`config.mk`:
```
export PLATFORM = asap7
export DESIGN_NAME = crc_check_controller
export DESIGN_NICKNAME = d
export VERILOG_FILES = /design/src/rtl/crc_pkg.sv /design/src/rtl/crc_serial_lfsr.sv /design/src/rtl/crc_check_controller.sv
export SDC_FILE = /design/constraint.sdc
export NUM_CORES = 1
export LEC_CHECK = 0
export ABC_AREA = 1
export BUFFER_PORTS_ARGS = -buffer_cell BUFx4_ASAP7_75t_R
export CORE_ASPECT_RATIO = 1.1
export CORE_MARGIN = 2.5
export CORE_UTILIZATION = 27
export CORNER = TC
export DETAILED_ROUTE_END_ITERATION = 6
export PLACE_DENSITY = 0.45
export REMOVE_ABC_BUFFERS = 1
export SKIP_CTS_REPAIR_TIMING = 1
export SKIP_LAST_GASP = 1
export SYNTH_ARGS = -nofsm -noshare
export SYNTH_HDL_FRONTEND = slang
export SYNTH_SLANG_ARGS = --single-unit
```
`constraint.sdc`:
```
# times in ps, capacitances in fF
create_clock -name clk -period 370 [get_ports clk]
set_input_delay 18.5 -clock clk [delete_from_list [all_inputs] [get_ports clk]]
set_output_delay 18.5 -clock clk [all_outputs]
set_load 5 [all_outputs]
```
`src/rtl/crc_pkg.sv`:
```
// Shared CRC definitions for the read/write controllers: widths, polynomial,
// FSM state encoding and the single-bit remainder update.
package crc_pkg;

  localparam int DATA_W = 8;
  localparam int CRC_W  = 4;
  localparam int CW_W   = DATA_W + CRC_W;
  localparam int CNT_W  = $clog2(CW_W);

  // Low-order generator terms; the x^CRC_W term is implicit (x^4+x+1).
  localparam logic [CRC_W-1:0] POLY = 4'h3;

  typedef enum logic [2:0] {
    ST_IDLE  = 3'd0,
    ST_READ  = 3'd1,
    ST_LOAD  = 3'd2,
    ST_SHIFT = 3'd3,
    ST_CHECK = 3'd4
  } crc_state_e;

  function automatic logic [CRC_W-1:0] crcStep(input logic [CRC_W-1:0] rem,
                                               input logic              inBit);
    logic fb;
    fb = rem[CRC_W-1] ^ inBit;
    return {rem[CRC_W-2:0], 1'b0} ^ ({CRC_W{fb}} & POLY);
  endfunction

endpackage

```
`src/rtl/crc_serial_lfsr.sv`:
```
// Serial CRC remainder register, one message bit per enabled cycle, MSB first.
// Shared by the encoder and checker datapaths.
module crc_serial_lfsr
  import crc_pkg::*;
(
  input  logic             clk,
  input  logic             rst,
  input  logic             clr,
  input  logic             en,
  input  logic             in_bit,
  output logic [CRC_W-1:0] rem
);

  logic [CRC_W-1:0] rem_q;
  logic [CRC_W-1:0] rem_d;

  always_comb begin
    rem_d = rem_q;
    if (clr) begin
      rem_d = '0;
    end else if (en) begin
      rem_d = crcStep(rem_q, in_bit);
    end
  end

  always_ff @(posedge clk) begin
    if (!rst) begin
      rem_q <= '0;
    end else begin
      rem_q <= rem_d;
    end
  end

  assign rem = rem_q;

endmodule

```
`src/rtl/crc_check_controller.sv`:
```
// Read-side CRC checker: fetches one codeword, runs it serially through the
// CRC LFSR and reports the data with an error flag.
module crc_check_controller
  import crc_pkg::*;
(
  input  logic              clk,
  input  logic              rst,
  input  logic              read,
  output logic              read_mem_en,
  input  logic [CW_W-1:0]   mem_rdata,
  output logic              read_mem_busy,
  output logic              read_valid,
  output logic [DATA_W-1:0] read_data,
  output logic              crc_error
);

  localparam logic [CNT_W-1:0] LAST_CNT = CNT_W'(CW_W - 1);

  crc_state_e        state_q;
  logic [CNT_W-1:0]  count_q;
  logic [CW_W-1:0]   shiftReg_q;
  logic [DATA_W-1:0] capData_q;
  logic              readMemEn_q;
  logic              busy_q;
  logic              valid_q;
  logic [DATA_W-1:0] readData_q;
  logic              crcError_q;

  logic [CRC_W-1:0]  rem;
  logic [CRC_W-1:0]  remNext;
  logic              inBit;

  assign inBit = shiftReg_q[CW_W-1];

  crc_serial_lfsr u_lfsr (
    .clk    (clk),
    .rst    (rst),
    .clr    (state_q == ST_LOAD),
    .en     (state_q == ST_SHIFT),
    .in_bit (inBit),
    .rem    (rem)
  );

  // The error flag is latched on the same edge that absorbs the last bit,
  // so it must look at the remainder the LFSR is about to take.
  assign remNext = crcStep(rem, inBit);

  always_ff @(posedge clk) begin
    if (!rst) begin
      state_q     <= ST_IDLE;
      count_q     <= '0;
      shiftReg_q  <= '0;
      capData_q   <= '0;
      readMemEn_q <= 1'b0;
      busy_q      <= 1'b0;
      valid_q     <= 1'b0;
      readData_q  <= '0;
      crcError_q  <= 1'b0;
    end else begin
      case (state_q)
        ST_IDLE: begin
          if (read) begin
            state_q     <= ST_READ;
            readMemEn_q <= 1'b1;
            busy_q      <= 1'b1;
          end
        end
        ST_READ: begin
          readMemEn_q <= 1'b0;
          state_q     <= ST_LOAD;
        end
        ST_LOAD: begin
          shiftReg_q <= mem_rdata;
          capData_q  <= mem_rdata[CW_W-1:CRC_W];
          count_q    <= '0;
          state_q    <= ST_SHIFT;
        end
        ST_SHIFT: begin
          shiftReg_q <= {shiftReg_q[CW_W-2:0], 1'b0};
          if (count_q == LAST_CNT) begin
            count_q    <= '0;
            state_q    <= ST_CHECK;
            valid_q    <= 1'b1;
            readData_q <= capData_q;
            crcError_q <= |remNext;
          end else begin
            count_q <= count_q + 1'b1;
          end
        end
        ST_CHECK: begin
          valid_q <= 1'b0;
          busy_q  <= 1'b0;
          state_q <= ST_IDLE;
        end
        default: begin
          state_q     <= ST_IDLE;
          count_q     <= '0;
          readMemEn_q <= 1'b0;
          busy_q      <= 1'b0;
          valid_q     <= 1'b0;
        end
      endcase
    end
  end

  assign read_mem_en   = readMemEn_q;
  assign read_mem_busy = busy_q;
  assign read_valid    = valid_q;
  assign read_data     = readData_q;
  assign crc_error     = crcError_q;

endmodule

```
# --- After elaboration in Yosys (flattened, before gate mapping) ---
# Index checks and enable logic that the tools add are counted.
totals:
  ff_bits: 43
  inputBits: 15
  output_inout_bits: 12
  wordCells: 48
classes:
  add_sub_neg: 1
  eq_ne: 7
  mux: 11
  bitwise: 6
  n_reduce_logical: 13
ops:
  columns: ["operator", "count"]
  rows:
  - ["one-hot mux 12 bit (2 select lines)", 1]
  - ["one-hot mux 3 bit (4 select lines)", 1]
  - ["OR reduction 3 bit", 4]
  - ["AND reduction 2 bit", 5]
  - ["one-hot mux 4 bit (2 select lines)", 1]
  - ["equality test 3 x 2 -> 1 bit (second input constant)", 2]
  - ["2-to-1 mux 3 bit", 2]
  - ["one-hot mux 1 bit (2 select lines)", 3]
  - ["adder 4 x 1 -> 4 bit (second input constant)", 1]
  - ["equality test 4 bit (second input constant)", 1]
  - ["2-to-1 mux 4 bit", 1]
  - ["!= test 2 bit (second input constant)", 2]
  - ["NOT 1 bit", 4]
  - ["OR reduction 4 bit", 1]
  - ["XOR 4 x 2 -> 4 bit", 1]
  - ["equality test 3 x 1 -> 1 bit (second input constant)", 1]
  - ["equality test 3 bit (second input constant)", 1]
  - ["zero test 3 bit", 1]
  - ["2-to-1 mux 1 bit", 2]
  - ["nonzero test 2 bit", 1]
  - ["OR reduction 2 bit", 1]
  - ["XOR 1 bit", 1]

# --- Longest topological paths before layout ---
# Gate-level depths: netlist of the first run.
depth:
  ltp_word: 4
  depth_mapped: 6
  mapped_depth_nobuf: 6

# --- Hierarchy ---
# Synthesis of the first run repeated with hierarchy kept, for this count alone.
hier_totals:
  cells_unflattened: 256
  area_unflattened_um2: 32.892
modules_own_cells:
  columns: ["mod", "n_inst", "cells_per_inst", "area_each_um2", "seq_area_each_um2"]
  rows:
  - ["crc_check_controller", 1, 228, 29.233, 11.372]
  - ["crc_serial_lfsr", 1, 28, 3.660, 1.166]

# --- Least setup slack after synthesis of the first run ---
# OpenSTA, ideal clock, no wires.
synth_timing:
  path_type: "register -> register"
  from: "register state_q[1]"
  to: "register crcError_q (netlist: crc_error)"
  setup_ps: 20.2
  arrival_time_ps: 216.8
  t_required_ps: 349.8
  path_slack_ps: 133.0
  path_stages_with_launch: 7
  path_buffers: 0
  period_less_slack_ps: 237.0
  cell_sequence: "DFFHQNx1 INVx4 NAND2x2 NOR2x2 NAND2x2 NOR2x1 NOR2x2"
synth_between:
  elab_chain_cells: 2
synth_lines:
  columns: ["element", "line_no", "text"]
  rows:
  - ["from (decl)", "crc_check_controller.sv:19", "crc_state_e state_q;"]
  - ["from (signal assigned)", "crc_check_controller.sv:50", "state_q <= ST_IDLE;"]
  - ["from (signal assigned)", "crc_check_controller.sv:63", "state_q <= ST_READ;"]
  - ["from (signal assigned)", "crc_check_controller.sv:70", "state_q <= ST_LOAD;"]
  - ["equality test 3 x 2 -> 1 bit", "crc_check_controller.sv:60", "case (state_q)"]
  - ["AND reduction 2 bit (no line)", null, null]
  - ["to (signal assigned)", "crc_check_controller.sv:85", "crcError_q <= |remNext;"]
  - ["to (decl)", "crc_check_controller.sv:27", "logic crcError_q;"]
# No other way between the ends.
# A chain may end at the register's enable or synchronous reset.

# --- Final worst setup path of the first run ---
layout_timing:
  from: "register state_q[2]"
  to: "register u_lfsr.rem_q[0] (netlist: u_lfsr.rem[0])"
layout_between:
  elab_chain_cells: 2
  elab_cells_between_ends: 3
  cone_classes: "2 x eq/ne; 1 x reduce/logical"
layout_lines:
  columns: ["element", "line_no", "text"]
  rows:
  - ["equality test 3 x 2 -> 1 bit", "crc_check_controller.sv:38", ".clr (state_q == ST_LOAD),"]
  - ["OR reduction 2 bit (no line)", null, null]
  - ["to (signal assigned)", "crc_serial_lfsr.sv:30", "rem_q <= rem_d;"]
  - ["to (decl)", "crc_serial_lfsr.sv:14", "logic [CRC_W-1:0] rem_q;"]
# Several ways; a longest one is shown, not always the timed one.

==> metrics.md, run 1 <==
| Metric | Value |
|---|---|
| Status | `finished clean` |
| CP bufs+invs | `1` |
| Layout area overhead | `20.0%` |
| Post-Syn Instances | `234` |
| RR Startpoint | `state_q[2]` |
| Max transition margin | `65.9%` |
| Cell taking the most area after synthesis | `DFFHQNx1` |
| Row Count | `41` |
| DR WL M4 | `35 µm` |
| Worst-margin pin slew | `109 ps` |
| WL/cell | `1.67 µm` |
| CP top delay family | `simple AND/OR/NAND/NOR gates` |
| Core region area | `114 µm²` |
| Die ar. | `250 µm²` |
| Share of cells above drive strength 1 | `27.0%` |
| Worst-skew pair later-pin latency | `58 ps` |
| Worst Path Class, Setup | `flip-flop to flip-flop` |
| Fin nets | `288` |
| Post-synth cell types | `25` |
| Placed Instances | `336` |
| Area share of the largest cell type after synthesis | `39.8%` |
| Number of global-route vias before repair | `1809` |
| CP max stage cell | `DFFHQNx1` |
| Die span in x | `15.3 µm` |
| Clk buf depth | `2` |
| Max VDD drop | `0.00323 V` |
| # setup viols final | `0` |
| Synthesis Warnings | `1` |
| Placer Congestion | `0.513` |
| Seq/Total Area, Yosys | `39.8%` |
| Final min period | `277 ps` |
| Crit-path max cell delay | `94 ps` |
| Worst hold stages | `5` |
| Gr usage total | `3.02%` |
| Setup ws final | `93.1 ps` |
| Crit Path Max Fanout | `14` |
| Unrepaired setup endpoints after global routing | `no` |
| Io pins | `27` |
| ANT cells | `0` |
| Multi-input gate area | `16.0 µm²` |
| DR WL M3 | `258 µm` |
| Initial Utilization | `27.8%` |
| Final worst path period share | `74.9%` |
| DRT Wirelength | `596 µm` |
| Fin Clk Skew | `3.82 ps` |
| Grt ovf | `0` |
| Cell Pwr Density | `9240 mW/mm²` |
| Synthesized area | `31.5 µm²` |
| Reg2reg path depth | `5` |
| PortBufs | `26` |
| R2R setup slack | `93 ps` |
| Worst-path clk slew | `27 ps` |
| Die Span Y | `16.3 µm` |
| CP endpoint kind | `flip-flop` |
| Post-synthesis area per instance | `0.135 µm²` |
| Fill count | `554` |
| Max-Cap Viols | `0` |
| CTS tree | `built` |
| DRC | `0` |
| Critical Path Source Type | `flip-flop` |
| Reg-to-Reg End | `u_lfsr.rem[0]` |
| Clock root cell | `BUFx4` |
| Hold Crit Class | `input port to flip-flop` |
| H-tree levels | `2` |
| DR pass1 iterations | `2` |
| Setup TNS | `0 ps` |
| CP cell instances | `NAND2x2, NOR2x2, NOR2x1, INVx2, AOI211x1` |
| Inserted Clock Buffers | `5` |
| Hold Violations, Final | `0` |
| WP data required | `413 ps` |
| CP arrival | `320 ps` |
| ANT nets after route | `0` |
| Final std cells w/o fill | `356` |
| Pre-CTS WS | `92.4 ps` |
| FF+latch count, synth | `43` |
| Register area | `12.5 µm²` |
| Initial drt markers | `16` |
| Ranking of synthesized cells by area | `DFFHQNx1 40%, AOI21x1 7.8%, NAND2x1 6.9%` |
| Vias per std cell | `5.36` |
| Worst hold endpoint | `shiftReg_q[10]` |
| Via count | `1907` |
| Total clock sinks | `43` |
| Max frequency | `3610 MHz` |
| Hold Crit Start | `mem_rdata[10]` |
| First-pass GRT wire length | `961 µm` |
| Largest net degree at the start of global routing | `19` |
| WL M2 | `274 µm` |
| Final HPWL DP | `468 µm` |
| Final-report max-slew violation count | `0` |
| Leak pwr | `31.9 nW` |
cells in the mapped netlist (all sizes together):
library cell,count
OAI21,15
XOR2,1
NOR2,18
OAI22,5
INV,39
AOI211,6
OA21,4
AOI21,21
AND2,7
AOI22,3
AO21,14
NAND3,12
AND3,4
XNOR2,2
DFFHQN,43
BUF,10
NAND2,28
OR3,2
per-layer routing:
layer,vias to the layer above,GRT usage [%],part of all wire [%]
M1,830,-,-
M2,1011,7.03,46
M3,49,5.37,43
M4,17,1.34,5.9
M5,0,1.07,4.7
M6,0,0,0
M7,-,0,0
worst register-to-register path: cells and delay by family (launching register included):
family	cells	stage delay, ps
DFF	1	94
and+or+nand+nor	3	116
buffers and inverters	1	32
AOI/OAI and AO/OA	1	21
area by class of cell:
cell class | count | share of cell area, %
sequential | 43 | 33.1
timing repair buffer | 42 | 10.3
inverter | 39 | 4.70
tap | 82 | 6.32
clock buffer | 8 | 3.24
multi-input combinational | 142 | 42.4
through the flow:
step	power, mW	cell area [µm²]	hold WS [ps]	utilization (%)
after detailed placement	0.243	35.7	49.7	31.5
after global routing	0.361	37.8	1.88	33.3
final	0.350	37.8	3.07	33.3
after global placement	0.243	35.7	50.0	31.5
after floorplan	0.228	30.3	21.1	-
after CTS	0.352	37.0	-15.1	32.5
power breakdown:
part / total, mW / switching (mW) / internal (mW)
Clock: 0.112 / 0.0464 / 0.0653
Combinational: 0.0730 / 0.0426 / 0.0304
Sequential: 0.165 / 0.0102 / 0.155
placed cells by master, fill, tap and decap left out:
cell type	n
BUFx10	1
NAND2x1	25
OA21x2	4
NAND3x1	12
OAI21x1	15
AO21x1	14
AOI211x1	6
INVx2	2
AND3x1	4
BUFx4	31
BUFx2	13
BUFx24	1
BUFx3	4
INVx1	36
OR3x1	2
XNOR2x2	2
NOR2x1	14
DFFHQNx1	43
INVx4	1
AOI21x1	21
NAND2x2	3
XOR2x2	1
AND2x2	7
OAI22x1	5
NOR2x2	4
AOI22x1	3
worst max path at each step:
stage | start | end | slack, ps | cells past startpoint
after floorplan | state_q[2] | crc_error | 65 | 5
after global placement | state_q[2] | shiftReg_q[2] | 94 | 5
after detailed placement | state_q[2] | shiftReg_q[2] | 92 | 5
after CTS | state_q[2] | u_lfsr.rem[0] | 93 | 5
after global routing | state_q[2] | u_lfsr.rem[0] | 81 | 5
final | state_q[2] | u_lfsr.rem[0] | 93 | 5
kinds of logic (layout without fill, tap and decap cells):
| group | Yosys count | after routing | share of synthesized area (%) |
|---|---|---|---|
| AO/OA/AOI/OAI | 68 | 68 | 25.5 |
| XOR/XNOR | 3 | 3 | 1.53 |
| AND/OR/NAND/NOR | 71 | 71 | 23.8 |
| buffers and inverters | 49 | 89 | 9.39 |
| flip-flops | 43 | 43 | 39.8 |
state kept, by name (all words and copies together), names as in the netlist:
signal         flops
capData_q          8
read_mem_busy      1
crc_error          1
read_valid         1
read_data          8
state_q            3
u_lfsr.rem         4
read_mem_en        1
count_q            4
shiftReg_q        12
Note: power is estimated with default switching activity, not from simulation.
==> inputs of run 2 (changes only) <==
--- a/config.mk
+++ b/config.mk
@@ -5,7 +5,7 @@
 export SDC_FILE = /design/constraint.sdc
 export NUM_CORES = 1
 export LEC_CHECK = 0
-export ABC_AREA = 1
+export ABC_AREA = 0
 export BUFFER_PORTS_ARGS = -buffer_cell BUFx4_ASAP7_75t_R
 export CORE_ASPECT_RATIO = 1.1
 export CORE_MARGIN = 2.5
==> constraint.sdc (replaced) <==
# times in ps, capacitances in fF
create_clock -name clk -period 270 [get_ports clk]
set_input_delay 13.5 -clock clk [delete_from_list [all_inputs] [get_ports clk]]
set_output_delay 13.5 -clock clk [all_outputs]
set_load 5 [all_outputs]
==> metrics.md, run 2 <==
| Metric | Value |
|---|---|
| Total clock sinks | `43` |
| Final-report max-slew violation count | `0` |
| Leak pwr | `31.1 nW` |
| FF+latch count, synth | `43` |
| Io pins | `27` |
| WL M2 | `241 µm` |
| Synthesized area | `28.2 µm²` |
| Die Span Y | `15.7 µm` |
| Final min period | `254 ps` |
| Post-Layout Inst Area | `34.0 µm²` |
| Worst-margin pin slew | `75.8 ps` |
| Vias per std cell | `5.68` |
| Status | `finished clean` |
| DR WL M4 | `32 µm` |
| Layout area overhead | `20.7%` |
| Unrepaired setup endpoints after global routing | `no` |
| Number of global-route vias before repair | `1772` |
| Design Power | `0.383 mW` |
| Commonest non-fill, non-tap cell in the layout | `DFFHQNx1` |
| Clock power frac | `27.6%` |
| DR WL M3 | `254 µm` |
| Crit Path Max Fanout | `13` |
| WL/cell | `1.70 µm` |
| Share of cells above drive strength 1 | `41.4%` |
| WHS | `0.348 ps` |
| Synthesis Warnings | `1` |
| Inserted Clock Buffers | `5` |
| Final worst path period share | `94.2%` |
| Count leader, synth | `DFFHQNx1` |
| WP data required | `327 ps` |
| Die ar. | `232 µm²` |
| Fin Clk Skew | `6.10 ps` |
| Fin nets | `263` |
| Gr usage total | `2.99%` |
| DRC | `0` |
| Final Util | `34.3%` |
| Initial Utilization | `28.4%` |
| First-pass GRT wire length | `883 µm` |
| Worst-path clk slew | `45 ps` |
| Psw | `0.108 mW` |
| Clock root cell | `BUFx2` |
| Top cells by count, synth | `43 x DFFHQNx1, 31 x INVx1, 23 x OA211x2, 20 x AO21x1, 10 x NAND2x1` |
| Largest net degree at the start of global routing | `36` |
| Top Metal Used | `M5` |
| Hold Violations, Final | `0` |
| Pre-CTS WS | `16.1 ps` |
| Grt ovf | `0` |
| Placer Congestion | `0.514` |
| PortBufs | `26` |
| Ranking of synthesized cells by area | `DFFHQNx1 45%, OA211x2 9.5%, AO21x1 6.2%` |
| Max frequency | `3930 MHz` |
| ANT cells | `0` |
| Largest Register | `shiftReg_q` |
| Hold Crit Class | `input port to flip-flop` |
| Worst Path Class, Setup | `flip-flop to flip-flop` |
| Fill count | `480` |
| Seq/Total Area, Yosys | `44.5%` |
| Max VDD drop | `0.00250 V` |
| Max transition margin | `76.3%` |
| CP cell instances | `NOR2x2, AND4x2, NAND2x1, OA211x2` |
| Sequential power share | `55.4%` |
| Die span in x | `14.7 µm` |
| Worst-skew pair later-pin latency | `57 ps` |
| Post-Syn Instances | `210` |
| CTS tree | `built` |
| Area after DPL | `32.5 µm²` |
| Async S/R FF share, synth | `0%` |
| ANT nets after route | `0` |
| Post-synth cell types | `28` |
| CP max stage cell | `DFFHQNx1` |
| Max-Cap Viols | `0` |
| Critical Path Source Type | `flip-flop` |
| DRT Wirelength | `551 µm` |
| Cell taking the most area after synthesis | `DFFHQNx1` |
| Clk buf depth | `2` |
| Highest-count cells in the layout ignoring fill and taps | `43 x DFFHQNx1, 31 x INVx1, 26 x BUFx4` |
| Crit-path max cell delay | `88 ps` |
| CP endpoint kind | `flip-flop` |
| Area share of the largest cell type after synthesis | `44.5%` |
| DR pass1 iterations | `3` |
| Row Count | `38` |
| CP arrival | `312 ps` |
| Final HPWL DP | `415 µm` |
| Combinational share of power | `17.0%` |
| Core region area | `99.2 µm²` |
| Max reg flops | `12` |
| Switching Share | `28.1%` |
| Setup ws final | `15.6 ps` |
| Cell Pwr Density | `11300 mW/mm²` |
| Main synth FF type | `DFFHQNx1` |
| Initial drt markers | `67` |
| Post-synthesis area per instance | `0.134 µm²` |
| Pint | `0.275 mW` |
| Via count | `1845` |
| H-tree levels | `2` |
| # setup viols final | `0` |
run 2: cell count changes after synthesis, moves of 6 or more:
cell     previous run  this run
AOI21x1            21         8
OAI21x1            15         3
NOR2x1             14         3
OA211x2             0        23
INVx1              37        31
NAND2x1            25        10
AO21x1             14        20
OR2x2               0         6
NAND3x1            12         0
run 2: kinds of logic (layout without fill, tap and decap cells):
logic type	Yosys count	after routing	synth area share (%)
AOI/OAI and AO/OA	70	70	28.6
DFF	43	43	44.5
buffers and inverters	47	86	10.0
xor gates and xnor gates	2	2	1.14
and+or+nand+nor	48	48	15.7
run 2: worst paths after layout:
check,from,endpoint,slack [ps],cells past startpoint
setup / recovery,state_q[1],read_data[2],16,4
hold / removal,mem_rdata[10],capData_q[6],0.3,4
setup reg to reg,state_q[1],read_data[2],16,4
hold reg to reg,shiftReg_q[1],shiftReg_q[2],47,1
run 2: final cells by class:
class	count	area, µm²	area share [%]
tap	76	2.22	6.52
multi-input combinational	120	12.9	37.8
clock inverter	2	0.175	0.515
timing repair buffer	44	4.10	12.1
inverter	34	1.53	4.50
clock buffer	6	0.569	1.67
sequential	43	12.5	36.9
run 2: worst max-delay path, delay by kind of cell (launching register included):
family,cells,cell delay (ps)
AOI/OAI and AO/OA,1,43
DFF,1,88
and+or+nand+nor,3,118
run 2: per-stage QoR:
| stage | TNS, ps | std cells |
|---|---|---|
| global placement | 0 | 308 |
| finish | 0 | 325 |
| CTS | 0 | 316 |
| floorplan | -184 | 197 |
| detailed placement | 0 | 308 |
| global route | 0 | 325 |
run 2: layer usage:
metal  global-route usage [%]  vias up
M1                          -      799
M2                       6.67      976
M3                       5.48       50
M4                       1.36       20
M5                       1.12        0
M6                          0        0
M7                          0        -
run 2: power groups by stage:
| stage | combinational (mW) | sequential, mW | clock [mW] |
|---|---|---|---|
| floorplan | 0.0419 | 0.223 | 0 |
| global placement | 0.0638 | 0.221 | 0 |
| detailed placement | 0.0638 | 0.221 | 0 |
| CTS | 0.0639 | 0.212 | 0.108 |
| global route | 0.0699 | 0.213 | 0.114 |
| finish | 0.0653 | 0.212 | 0.106 |
==> inputs of run 3 (changes only) <==
--- a/config.mk
+++ b/config.mk
@@ -9,10 +9,10 @@
 export BUFFER_PORTS_ARGS = -buffer_cell BUFx4_ASAP7_75t_R
 export CORE_ASPECT_RATIO = 1.1
 export CORE_MARGIN = 2.5
-export CORE_UTILIZATION = 27
+export CORE_UTILIZATION = 45
 export CORNER = TC
 export DETAILED_ROUTE_END_ITERATION = 6
-export PLACE_DENSITY = 0.45
+export PLACE_DENSITY = 0.66
 export REMOVE_ABC_BUFFERS = 1
 export SKIP_CTS_REPAIR_TIMING = 1
 export SKIP_LAST_GASP = 1
==> metrics.md, run 3 (synthesized netlist as in run 2, its figures left out) <==
| Metric | Value |
|---|---|
| Status | `finished clean` |
| DRT Wirelength | `516 µm` |
| Worst hold stages | `4` |
| Crit Path Max Fanout | `13` |
| DR WL M3 | `234 µm` |
| WL/cell | `1.69 µm` |
| Worst-skew pair later-pin latency | `57 ps` |
| Vias per std cell | `5.96` |
| Total clock sinks | `43` |
| Initial Utilization | `48.3%` |
| Hold Crit Class | `input port to flip-flop` |
| Grt ovf | `0` |
| Worst Path Class, Setup | `flip-flop to flip-flop` |
| Final-report max-slew violation count | `0` |
| Largest net degree at the start of global routing | `36` |
| Worst-margin pin slew | `82.0 ps` |
| Gr usage total | `3.82%` |
| Io pins | `27` |
| WL M2 | `226 µm` |
| Critical Path Source Type | `flip-flop` |
| First-pass GRT wire length | `841 µm` |
| Layout area overhead | `17.7%` |
| Unrepaired setup endpoints after global routing | `no` |
| Final HPWL DP | `389 µm` |
| Initial drt markers | `50` |
| Leak pwr | `30.7 nW` |
| Setup ws final | `20.7 ps` |
| Pre-CTS WS | `27.8 ps` |
| DRC | `0` |
| Max reg flops | `12` |
| Core region area | `58.3 µm²` |
| Max transition margin | `74.4%` |
| Fin nets | `262` |
| Setup TNS | `0 ps` |
| Die ar. | `167 µm²` |
| Hold Violations, Final | `0` |
| Die Span Y | `13.3 µm` |
| Reg2reg path depth | `4` |
| Post-Layout Inst Area | `33.2 µm²` |
| Final worst path period share | `92.3%` |
| Area after DPL | `31.9 µm²` |
| Clk buf depth | `2` |
| Max frequency | `4010 MHz` |
| Highest-count cells in the layout ignoring fill and taps | `43 x DFFHQNx1, 31 x INVx1, 26 x BUFx4` |
| Crit path from | `state_q[1]` |
| CP arrival | `307 ps` |
| Largest Register | `shiftReg_q` |
| Worst hold endpoint | `capData_q[6]` |
| Share of cells above drive strength 1 | `40.7%` |
| Number of global-route vias before repair | `1751` |
| Max VDD drop | `0.00240 V` |
| Clock root cell | `BUFx2` |
| Row Count | `29` |
| Via count | `1823` |
| Fin Clk Skew | `6.56 ps` |
| Inserted Clock Buffers | `5` |
| Max-Cap Viols | `0` |
| DR pass1 iterations | `3` |
| Hold Crit Start | `mem_rdata[10]` |
| WHS | `0.986 ps` |
| Cell Pwr Density | `11000 mW/mm²` |
| CTS tree | `built` |
| RR Startpoint | `state_q[1]` |
| # setup viols final | `0` |
| Placer Congestion | `0.518` |
| PortBufs | `26` |
| Reg-to-Reg End | `read_data[6]` |
| DR WL M4 | `36 µm` |
| CP endpoint kind | `flip-flop` |
| H-tree levels | `2` |
| Worst-path clk slew | `43 ps` |
| Die span in x | `12.5 µm` |
| Final min period | `249 ps` |
| ANT cells | `0` |
| WP data required | `328 ps` |
| ANT nets after route | `0` |
| R2R setup slack | `21 ps` |
| Commonest non-fill, non-tap cell in the layout | `DFFHQNx1` |
-- run 3: critical path, stage by stage, from the launching register on --
cell and delay (ps):
DFFHQNx1 85, NOR2x2 20, AND4x2 60, NAND2x1 38
OA211x2 43
-- run 3: how the worst max path moves through the flow --
stage | end | slack, ps
6_report | read_data[6] | 21
5_1_grt | read_data[1] | 14
4_1_cts | read_data[6] | 24
3_5_place_dp | read_data[7] | 28
3_3_place_gp | read_data[7] | 31
2_1_floorplan | capData_q[0] | -14
-- run 3: cell type report --
type	instances	area, µm²
fillers	309	25.2
multi-input cells	120	12.8
flip-flops and latches	43	12.5
repair buffers	43	4.01
well taps	58	1.69
inverters	34	1.53
clock buffers	6	0.437
clock inverters	2	0.146
-- run 3: through the flow --
stage | cells | total power [mW] | utilization (%)
2_1_floorplan | 197 | 0.264 | -
3_3_place_gp | 289 | 0.283 | 54.7
3_5_place_dp | 289 | 0.283 | 54.7
4_1_cts | 297 | 0.365 | 55.7
5_1_grt | 306 | 0.377 | 56.8
6_report | 306 | 0.365 | 56.8
-- run 3: per-layer routing --
layer	vias up	share of wire, %	GRT usage, %
M1	797	-	-
M4	16	7.0	1.47
M6	0	0	0
M5	0	3.7	1.73
M7	-	0	0
M2	951	44	8.61
M3	59	45	6.85
-- run 3: power breakdown --
group          internal (mW)  switching, mW  leakage [nW]  total [mW]
combinational         0.0327         0.0315          20.5      0.0642
sequential             0.204        0.00840          9.55       0.212
clock                 0.0256         0.0634         0.563      0.0890
